[config.mk]
export PLATFORM = ihp-sg13g2
export DESIGN_NAME = mmu_port_arbiter
export DESIGN_NICKNAME = d
export VERILOG_FILES = /design/src/rtl/mmu_port_arbiter.sv
export SDC_FILE = /design/constraint.sdc
export NUM_CORES = 1
export LEC_CHECK = 0
export BUFFER_PORTS_ARGS = -buffer_cell sg13g2_buf_2
export CAP_MARGIN = 20
export CORE_UTILIZATION = 30
export DETAILED_ROUTE_END_ITERATION = 10
export PLACE_DENSITY = 0.54
export SYNTH_ARGS = -nofsm -noshare
export SYNTH_HDL_FRONTEND = slang
export SYNTH_SLANG_ARGS = --single-unit
[constraint.sdc]
create_clock -name clk -period 1 [get_ports clk]
set_input_delay 0 -clock clk [delete_from_list [all_inputs] [get_ports clk]]
set_output_delay 0 -clock clk [all_outputs]
set_load 0.02 [all_outputs]
[src/rtl/mmu_port_arbiter.sv]
// Two-requester front end for one byte-wide SimpleMmu port: opcode fetch on port 0, data
// load/store on port 1. Requests are latched per port and served one at a time, round-robin.
module mmu_port_arbiter #(
    parameter int ADDRESS_WIDTH = 32,
    parameter int BUSY_WAIT     = 4
) (
    input  logic                     clk,
    input  logic                     reset,
    input  logic                     req0,
    input  logic                     req1,
    input  logic [ADDRESS_WIDTH-1:0] addr0,
    input  logic [ADDRESS_WIDTH-1:0] addr1,
    input  logic                     we0,
    input  logic                     we1,
    input  logic [7:0]               wdata0,
    input  logic [7:0]               wdata1,
    input  logic                     lock0,
    input  logic                     lock1,
    output logic                     busy0,
    output logic                     busy1,
    output logic [7:0]               rdata0,
    output logic [7:0]               rdata1,
    output logic [ADDRESS_WIDTH-1:0] mem_addr,
    output logic                     mem_we,
    output logic [7:0]               mem_wdata,
    output logic                     mem_request,
    input  logic [7:0]               mem_rdata,
    input  logic                     mem_busy
);

    localparam int CW = (BUSY_WAIT > 1) ? $clog2(BUSY_WAIT) : 1;

    typedef enum logic [1:0] {IDLE, ISSUE, WAIT_BUSY, WAIT_DONE} state_t;

    state_t                   state_q, state_d;
    logic [1:0]               pend_q, pend_d;
    logic                     owner_q, owner_d;
    logic                     last_q, last_d;
    logic [CW-1:0]            cnt_q, cnt_d;
    logic [1:0][7:0]          rdata_q, rdata_d;
    logic [ADDRESS_WIDTH-1:0] mem_addr_q, mem_addr_d;
    logic                     mem_we_q, mem_we_d;
    logic [7:0]               mem_wdata_q, mem_wdata_d;

    logic [ADDRESS_WIDTH-1:0] slot_addr_q [2];
    logic [1:0]               slot_we_q;
    logic [7:0]               slot_wdata_q [2];

    logic [1:0] accept;
    logic [1:0] lock_v;
    logic       grant_valid;
    logic       grant_port;
    logic       complete;

    assign accept = {req1, req0} & ~pend_q;
    assign lock_v = {lock1, lock0};

    // NOTE: slot payload needs no reset; a slot is only read while its pending bit is set.
    always_ff @(posedge clk) begin
        if (accept[0]) begin
            slot_addr_q[0]  <= addr0;
            slot_we_q[0]    <= we0;
            slot_wdata_q[0] <= wdata0;
        end
        if (accept[1]) begin
            slot_addr_q[1]  <= addr1;
            slot_we_q[1]    <= we1;
            slot_wdata_q[1] <= wdata1;
        end
    end

    // A lock only binds when its port owned the previous access, so a burst continues unbroken.
    always_comb begin
        grant_valid = 1'b0;
        grant_port  = 1'b0;
        if (lock_v[last_q]) begin
            grant_valid = pend_q[last_q];
            grant_port  = last_q;
        end else if (&pend_q) begin
            grant_valid = 1'b1;
            grant_port  = ~last_q;
        end else if (pend_q[0]) begin
            grant_valid = 1'b1;
            grant_port  = 1'b0;
        end else if (pend_q[1]) begin
            grant_valid = 1'b1;
            grant_port  = 1'b1;
        end
    end

    // NOTE: every signal gets its default before the case so no path leaves one unassigned (no latches).
    always_comb begin
        state_d     = state_q;
        owner_d     = owner_q;
        last_d      = last_q;
        cnt_d       = cnt_q;
        mem_addr_d  = mem_addr_q;
        mem_we_d    = mem_we_q;
        mem_wdata_d = mem_wdata_q;
        rdata_d     = rdata_q;
        complete    = 1'b0;

        case (state_q)
            IDLE: begin
                if (grant_valid) begin
                    state_d     = ISSUE;
                    owner_d     = grant_port;
                    last_d      = grant_port;
                    mem_addr_d  = slot_addr_q[grant_port];
                    mem_we_d    = slot_we_q[grant_port];
                    mem_wdata_d = slot_wdata_q[grant_port];
                end
            end
            ISSUE: begin
                state_d = WAIT_BUSY;
                cnt_d   = '0;
            end
            WAIT_BUSY: begin
                if (mem_busy) begin
                    state_d = WAIT_DONE;
                end else if (cnt_q == CW'(BUSY_WAIT - 1)) begin
                    complete = 1'b1;
                end else begin
                    cnt_d = cnt_q + 1'b1;
                end
            end
            WAIT_DONE: begin
                if (!mem_busy) begin
                    complete = 1'b1;
                end
            end
            default: state_d = IDLE;
        endcase

        if (complete) begin
            state_d = IDLE;
            if (!mem_we_q) begin
                rdata_d[owner_q] = mem_rdata;
            end
        end

        pend_d = pend_q | accept;
        if (complete) begin
            pend_d[owner_q] = 1'b0;
        end
    end

    // NOTE: sequential state uses non-blocking assignments so all registers update together.
    always_ff @(posedge clk) begin
        if (!reset) begin
            state_q     <= IDLE;
            pend_q      <= '0;
            owner_q     <= 1'b0;
            last_q      <= 1'b1;
            cnt_q       <= '0;
            rdata_q     <= '0;
            mem_addr_q  <= '0;
            mem_we_q    <= 1'b0;
            mem_wdata_q <= '0;
        end else begin
            state_q     <= state_d;
            pend_q      <= pend_d;
            owner_q     <= owner_d;
            last_q      <= last_d;
            cnt_q       <= cnt_d;
            rdata_q     <= rdata_d;
            mem_addr_q  <= mem_addr_d;
            mem_we_q    <= mem_we_d;
            mem_wdata_q <= mem_wdata_d;
        end
    end

    assign busy0       = pend_q[0];
    assign busy1       = pend_q[1];
    assign rdata0      = rdata_q[0];
    assign rdata1      = rdata_q[1];
    assign mem_addr    = mem_addr_q;
    assign mem_we      = mem_we_q;
    assign mem_wdata   = mem_wdata_q;
    assign mem_request = (state_q == ISSUE);

endmodule
==> impl_metrics.yaml, run 1 <==
outcome:
  run_status: "finished with violations"
  failed_checks: "fanout limit, setup timing"
timing:
  rsz0062_at_grt: "true"
  finalSetupViolations: 44
  holdWs_ns: 0.112
  slew_headroom: 0.919
  setup_ws_ns: -0.0763
  hold_violations: 0
  finClkSkew_ns: 0.0142
  tightest_slew_ns: 0.202
  drv_fanout: 1
  slew_viol_final: 0
  fmax_mhz: 929
  fin_setup_tns_ns: -2.13
  min_period_over_period: 1.08
  finalCriticalPeriod_ns: 1.08
logic_synthesis:
  yosysWarnings: 1
  synth_area_leaders: "dfrbpq_1 57%, a221oi_1 9.6%, mux2_1 5.9%"
  synth_seq_cells: 147
  synth_sequential_area_ratio: 0.572
  ys_types: 29
  synth_comb_area_leader: "compound AO/OA/AOI/OAI gates"
  yosysTopAreaCell: "dfrbpq_1"
  avgSynthCellArea_um2: 18.7
  synth-compound-area-share: 0.181
  synthTopCellsByCount: "147 x dfrbpq_1, 93 x nand2_1, 86 x inv_1, 83 x a221oi_1, 67 x o21ai_1"
  synth_flop_cell: "dfrbpq_1"
  synth.cell_area_mm2: 0.0126
  yosys.area_share.simple: 0.0824
  synthMuxAreaShare: 0.0591
  synth.most_common_cell: "dfrbpq_1"
  synthCells: 674
  synthDominantCellAreaShare: 0.572
  synth-xor-area-share: 0
place:
  dp_hpwl_um: 22200
  dp_slack_ns: -0.179
  gp_congestion: 0.517
  io_buffers: 156
grt:
  grt_pass1_vias: 6581
  antenna_found_initial: 0
  grt_start_max_net_pins: 17
  grt_util_all_layers: 0.0684
  grt_overflow_total: 0
  grt_pass1_wl_um: 44900
pwr:
  switchingPower_mw: 3.64
  power_density_mw_per_mm2: 958
  p_sw_frac: 0.195
  pwr-share-seq: 0.484
  peakVddDrop_uv: 22000
  p_int_mw: 15.1
  p_leak_nw: 1500
  combPwrFrac: 0.146
  p_clk_frac: 0.370
floorplan:
  coreArea_mm2: 0.0410
  std_cell_rows: 53
  taps: 0
  start_util: 0.307
  dieArea_mm2: 0.0575
  die_x_um: 240
  io_pins: 157
  die_h_um: 240
route:
  drt_pass1_iterations: 4
  detail_route.iter0.violations: 235
  drc: 0
  wire_per_inst_um: 24.8
  vias_per_cell: 5.12
  via_count: 6142
  drtAntennaViolNets: 0
  routed_wl_um: 29800
flow_run:
  maxCapViolCount: 0
finish:
  num_antenna_cells: 0
  area_growth_pct: 55.1
  nets: 1286
  drive_gt1_frac: 0.268
cts:
  clockBufferDepth: 3
  cts.clk_slew.worst_paths_ns: 0.03
  clock_sinks: 147
  cts_made_buffers: 49
  cts_tree: "built"
  cts_root_buffer: "buf_8"
  htree_levels: 5
  insertion_delay_ns: 0.38
critical_path:
  end_kind: "register"
  required_ns: 1.23
  critPathArrivalTime_ns: 1.30
  crit_type: "register to register"
  cp_max_fo: 8
  startpoint_type: "register"
hold_path:
  hold_path_class: "input port to register"
[final cells by class]
type / instances / area (um^2)
multi-input cells: 371 / 4110
flip-flops and latches: 147 / 7210
clock inverters: 13 / 70.8
tie cells: 147 / 1070
clock buffers: 49 / 1500
repair buffers: 386 / 5080
fillers: 2364 / 21400
inverters: 87 / 488
[metal layers]
metal,global-route usage,up-vias,wire (um)
Metal1,-,3370,-
Metal2,0.156,2688,15000
Metal3,0.120,84,14400
Metal4,0.00114,0,446
Metal5,0,-,0
[worst paths after layout]
kind	start	to	slack [ns]	cells after the start
hold reg to reg	rdata1[7]	rdata1[7]	0.28	2
setup reg to reg	pend_q[1]	mem_addr[14]	-0.08	8
setup / recovery	pend_q[1]	mem_addr[14]	-0.08	8
hold / removal	lock0	owner_q	0.11	6
[cell families after synthesis]
family | after synthesis
AO/OA/AOI/OAI | 199
buffers and inverters | 155
flip-flops | 147
multiplexers | 41
other | 1
AND/OR/NAND/NOR | 131
[state kept, by name, indices dropped and copies added, names as in the netlist]
name,count
slot_addr_q,64
rdata1,8
mem_we,1
owner_q,1
state_q,2
mem_addr,32
rdata0,8
mem_wdata,8
cnt_q,2
last_q,1
pend_q,2
slot_we_q,2
slot_wdata_q,16
[through the flow]
step / utilization / cell area [um^2] / cells / power [mW]
after detailed placement: 0.386 / 15800 / 1024 / 11.4
after CTS: 0.469 / 19200 / 1190 / 18.8
final: 0.477 / 19500 / 1200 / 18.7
after floorplan: - / 13700 / 820 / 10.4
after global routing: 0.477 / 19500 / 1200 / 19.5
after global placement: 0.386 / 15800 / 1024 / 11.4
[power by group through the flow]
stage	logic, mW	registers [mW]	clock network (mW)
floorplan	1.25	9.17	0
global placement	2.26	9.11	0
detailed placement	2.28	9.11	0
CTS	2.65	9.05	7.06
global route	3.00	9.11	7.35
finish	2.74	9.05	6.92
[what timing repair did]
action / 4_1_cts / 5_1_grt
hold endpoints to repair: 103 / 0
pin swaps: 31 / 30
setup buffers: 9 / 10
hold buffers: 95 / 0
setup endpoints to repair: 95 / 102
resized for setup: 36 / 32
[worst max-delay path, cell delays in order (launching register included)]
cell	delay, ns
dfrbpq_2	0.20
buf_8	0.08
buf_1	0.08
nand2_2	0.07
buf_4	0.09
buf_8	0.08
buf_1	0.07
a221oi_1	0.17
a221oi_1	0.11
[placed cells by master, fill, tap and decap left out, types with 4 or more instances in the layout]
cell,instances
mux2_1,41
buf_1,45
buf_4,17
tiehi,147
inv_1,98
nand2_2,9
a221oi_1,83
nand3_1,16
buf_16,19
nor2b_1,4
dfrbpq_2,6
dlygate4sd3_1,95
buf_8,86
o21ai_1,67
dfrbpq_1,141
nand2_1,85
a21oi_1,44
buf_2,173
(Power assumes the default switching activity.)
==> run 2: changes to the inputs <==
CORE_MARGIN = 20   (was unset)
==> run 2 against run 1 <==
  * The flow still finishes with violations (fanout limit, setup timing)
  * Combinational power down 1%
  * Critical path type unchanged
  * Largest power group unchanged
  * Power shrank 0.19%
  * Clock-buffer cell count did not move
==> impl_metrics.yaml, run 2 (synthesized netlist as in run 1, its figures left out) <==
cts:
  clockBufferDepth: 3
  htree_levels: 5
  cts_made_buffers: 49
  insertion_delay_ns: 0.37
  cts_tree: "built"
  clock_sinks: 147
  cts_root_buffer: "buf_8"
  cts.clk_slew.worst_paths_ns: 0.03
pwr:
  switchingPower_mw: 3.64
  power_density_mw_per_mm2: 960
  p_leak_nw: 1510
  peakVddDrop_uv: 10100
  power_mw: 18.7
  combPwrFrac: 0.145
  p_int_mw: 15.0
  p_sw_frac: 0.195
  p_clk_frac: 0.371
  pwr-share-seq: 0.485
hold_path:
  holdPathStages: 6
  min_to: "owner_q"
  hold_path_class: "input port to register"
  min_from: "lock0"
timing:
  tightest_slew_ns: 0.292
  fmax_mhz: 894
  hold_violations: 0
  finClkSkew_ns: 0.00453
  slew_headroom: 0.883
  setup_ws_ns: -0.118
  finalCriticalPeriod_ns: 1.12
  rsz0062_at_grt: "true"
  drv_fanout: 1
  slew_viol_final: 0
  finalSetupViolations: 42
  min_period_over_period: 1.12
grt:
  grt_overflow_total: 0
  grt_pass1_wl_um: 46700
  grt_util_all_layers: 0.0686
  antenna_found_initial: 0
  grt_pass1_vias: 6634
  grt_start_max_net_pins: 17
critical_path:
  cp_max_fo: 6
  slowest_stage: "dfrbpq_2"
  slowest_delay_ns: 0.20
  required_ns: 1.22
  r2r_end: "mem_addr[14]"
  end_kind: "register"
  worstRegToRegCells: 7
  crit_type: "register to register"
  r2r-start: "pend_q[1]"
  critPathArrivalTime_ns: 1.34
  worstPathCellList: "nor2b_2 > o21ai_1 > buf_4 > buf_2 > buf_2 > a221oi_1 > a221oi_1"
  cp-startpoint: "pend_q[1]"
  startpoint_type: "register"
  r2r_slack_ns: -0.12
place:
  dp_hpwl_um: 23500
  gp_congestion: 0.556
  io_buffers: 156
route:
  vias_per_cell: 5.12
  drtAntennaViolNets: 0
  via_count: 6177
  routed_wl_um: 31100
  drt_pass1_iterations: 4
  detail_route.iter0.violations: 291
  drc: 0
  wire_per_inst_um: 25.8
floorplan:
  dieArea_mm2: 0.0600
  coreArea_mm2: 0.0410
  die_x_um: 245
  std_cell_rows: 53
  taps: 0
  start_util: 0.307
  io_pins: 157
  die_h_um: 245
outcome:
  run_status: "finished with violations"
  failed_checks: "fanout limit, setup timing"
finish:
  area_growth_pct: 54.4
  num_antenna_cells: 0
  nets: 1293
  finalCoreUtilization: 0.475
  regMostFlops: "slot_addr_q"
  drive_gt1_frac: 0.263
  final_common_cell: "buf_2"
  final_cell_mix: "188 x buf_2, 147 x tiehi, 143 x dfrbpq_1, 98 x inv_1, 97 x dlygate4sd3_1"
  largest_reg_flops: 64
flow_run:
  maxCapViolCount: 0
run 2: changes by cell type in the layout (fill, tap and decap cells not counted), moves of 8 or more:
| cell | delta |
|---|---|
| nand2_2 | -8 |
| buf_8 | -11 |
| nand2_1 | +8 |
| buf_2 | +15 |
run 2: power groups by stage:
stage | logic [mW] | clock network, mW | registers, mW
CTS | 2.60 | 7.03 | 9.06
global placement | 2.24 | 0 | 9.11
detailed placement | 2.26 | 0 | 9.12
finish | 2.70 | 6.92 | 9.05
global route | 2.99 | 7.34 | 9.11
floorplan | 1.25 | 0 | 9.17
run 2: layout make-up:
cell class / count / area (um^2)
multi-input combinational: 371 / 4090
tie: 147 / 1070
fill: 2367 / 21500
clock buffer: 49 / 1500
sequential: 147 / 7210
inverter: 87 / 477
timing repair buffer: 393 / 5030
clock inverter: 13 / 70.8
run 2: metrics by stage:
stage | setup TNS (ns) | area (um^2) | std cells | setup slack [ns] | hold WS (ns)
floorplan | 0 | 13700 | 820 | 0.00342 | 0.0956
global placement | -7.18 | 15800 | 1033 | -0.124 | 0.161
global route | -6.08 | 19400 | 1207 | -0.181 | 0.146
CTS | -2.81 | 19100 | 1197 | -0.105 | 0.141
detailed placement | -8.86 | 15800 | 1034 | -0.309 | 0.163
finish | -3.20 | 19400 | 1207 | -0.118 | 0.145
run 2: how the worst max path moves through the flow:
| stage | end | slack, ns |
|---|---|---|
| finish | mem_addr[14] | -0.12 |
| global placement | slot_addr_q[1][17] | -0.12 |
| floorplan | mem_we | 0.003 |
| CTS | mem_wdata[5] | -0.11 |
| global route | mem_addr[19] | -0.18 |
| detailed placement | mem_wdata[5] | -0.31 |
run 2: what timing repair did:
action | CTS | global route
pin swaps | 26 | 23
setup buffers | 6 | 13
setup endpoints to repair | 110 | 94
resized for setup | 29 | 33
gates cloned | 0 | 0
hold buffers | 97 | 0
hold endpoints to repair | 103 | 0
run 2: critical path: cells and delay by family, from the launching register on:
family | cells | cell delay, ns
buf+inv | 3 | 0.33
flops | 1 | 0.20
compound gates | 3 | 0.34
simple gates | 1 | 0.09
run 2: metal layers:
| metal | routed length [um] | GRT usage |
|---|---|---|
| Metal3 | 14700 | 0.119 |
| Metal5 | 0 | 0 |
| Metal4 | 283 | 0 |
| Metal2 | 16100 | 0.160 |
==> run 3: changes to the inputs <==
--- a/config.mk
+++ b/config.mk
@@ -12,4 +12,5 @@
 export DETAILED_ROUTE_END_ITERATION = 10
 export PLACE_DENSITY = 0.54
+export REMOVE_ABC_BUFFERS = 1
 export SYNTH_ARGS = -nofsm -noshare
 export SYNTH_HDL_FRONTEND = slang
==> constraint.sdc (replaced) <==
create_clock -name clk -period 1 [get_ports clk]
set_input_delay 0 -clock clk [delete_from_list [all_inputs] [get_ports clk]]
set_output_delay 0 -clock clk [all_outputs]
set_load 0.01 [all_outputs]
==> run 3 against run 2 <==
  * The flow still finishes with violations (fanout limit, setup timing)
  * Register-to-register slack improved by 0.02 ns
  * Routed wire length down 1.7%
  * First-iteration DRC count is 17% lower
  * Clock power hardly changed
  * Clock skew up 0.00067 ns
  * Sequential share of layout area decreased by 0.56 points
  * Utilization increased by 0.72 points
  * Fmax grew 1.5%
  * Die area unchanged
  * Cell count grew 0.33%
  * Clock-buffer cell count stayed put
  * Worst hold slack gained 0.0036 ns
  * Largest cell class unchanged
  * Largest power group unchanged
==> impl_metrics.yaml, run 3 (synthesized netlist as in run 1, its figures left out) <==
timing:
  finClkSkew_ns: 0.00520
  rsz0062_at_grt: "true"
  finalCriticalPeriod_ns: 1.10
  min_period_over_period: 1.10
  setup_ws_ns: -0.102
  finalSetupViolations: 42
  slew_headroom: 0.922
  slew_viol_final: 0
  tightest_slew_ns: 0.194
  hold_violations: 0
  drv_fanout: 1
  fmax_mhz: 908
finish:
  largest_reg_flops: 64
  final_cell_mix: "181 x buf_2, 147 x tiehi, 144 x dfrbpq_1, 98 x inv_1, 95 x dlygate4sd3_1"
  instances_no_fill: 1211
  regMostFlops: "slot_addr_q"
  seq_area_mm2: 0.00721
  final_common_cell: "buf_2"
  n_fill_cell: 2355
  multi_input_area_mm2: 0.00416
  num_antenna_cells: 0
  nets: 1297
  finalCoreUtilization: 0.482
  drive_gt1_frac: 0.285
  area_growth_pct: 56.7
route:
  drtAntennaViolNets: 0
  drt_pass1_iterations: 5
  drc: 0
  via_count: 6178
  wire_per_inst_um: 25.3
  vias_per_cell: 5.10
  detail_route.iter0.violations: 242
  routed_wl_um: 30600
cts:
  cts_root_buffer: "buf_8"
  clock_sinks: 147
  cts_made_buffers: 49
  clockBufferDepth: 3
  cts.clk_slew.worst_paths_ns: 0.03
  cts_tree: "built"
  insertion_delay_ns: 0.37
  htree_levels: 5
floorplan:
  die_h_um: 245
  std_cell_rows: 53
  start_util: 0.307
  taps: 0
  die_x_um: 245
  io_pins: 157
  coreArea_mm2: 0.0410
  dieArea_mm2: 0.0600
outcome:
  failed_checks: "fanout limit, setup timing"
  run_status: "finished with violations"
grt:
  grt_use_metal4: 0
  grt-busiest-layer: "Metal2"
  grt_pass1_wl_um: 45800
  grt_util_all_layers: 0.0672
  grt_overflow_total: 0
  metal3_usage: 0.118
  grt_start_max_net_pins: 17
  grt_pass1_vias: 6517
  antenna_found_initial: 0
  use_metal2: 0.154
critical_path:
  end_kind: "register"
  cp-startpoint: "pend_q[1]"
  critPathArrivalTime_ns: 1.32
  crit_type: "register to register"
  required_ns: 1.22
  cp_max_fo: 8
  r2r_slack_ns: -0.10
  r2r-start: "pend_q[1]"
  startpoint_type: "register"
place:
  io_buffers: 156
  dp_hpwl_um: 23400
  gp_congestion: 0.557
  placed_cells: 1042
hold_path:
  hold_path_class: "input port to register"
  min_from: "lock1"
flow_run:
  maxCapViolCount: 0
pwr:
  power_density_mw_per_mm2: 948
  p_leak_nw: 1500
  peakVddDrop_uv: 11700
==> run 3: stage by stage <==
| step | area [um^2] | hold WS, ns | setup WS (ns) | TNS (ns) | power, mW |
|---|---|---|---|---|---|
| after global routing | 19700 | 0.146 | -0.182 | -5.59 | 19.4 |
| after detailed placement | 15900 | 0.163 | -0.147 | -3.62 | 11.3 |
| final | 19700 | 0.149 | -0.102 | -2.54 | 18.7 |
| after global placement | 15900 | 0.161 | -0.143 | -3.29 | 11.3 |
| after CTS | 19500 | 0.122 | -0.101 | -2.42 | 18.7 |
| after floorplan | 12800 | 0.0865 | -1.30 | -148.42 | 10.1 |
==> run 3: power by group <==
part / internal, mW / switching [mW]
Combinational: 1.54 / 1.21
Clock: 4.78 / 2.11
Sequential: 8.83 / 0.248
Total: 15.1 / 3.57
==> run 3: worst max-delay path, cell delays in order (launching register included) <==
cell and delay, ns:
dfrbpq_2 0.20, buf_8 0.08, nand2b_1 0.05, a22oi_1 0.17, buf_8 0.16, buf_16 0.09, nand2_2 0.04, a221oi_1 0.15
==> run 3: final timing paths <==
check | to | depth (start not counted)
max reg2reg | mem_addr[9] | 7
min reg2reg | rdata1[5] | 2
min | mem_addr[31] | 5
max | mem_addr[9] | 7
==> run 3: routing by layer <==
| layer | wire length, um | vias up |
|---|---|---|
| Metal1 | - | 3395 |
| Metal2 | 15500 | 2711 |
| Metal3 | 14800 | 70 |
| Metal4 | 297 | 2 |
| Metal5 | 13 | - |
==> run 3: final cells by class <==
cell class	count	area share
clock inverter	13	0.00359
tie	147	0.0541
inverter	87	0.0242
clock buffer	49	0.0762
sequential	147	0.365
multi-input combinational	371	0.211
timing repair buffer	397	0.266
==> run 3: repair_timing <==
action / 4_1_cts / 5_1_grt
hold endpoints to repair: 103 / 0
setup buffers: 5 / 8
endpoints found under the setup margin: 54 / 98
gates resized for setup: 58 / 30
pin swaps: 28 / 35
hold buffers: 95 / 0
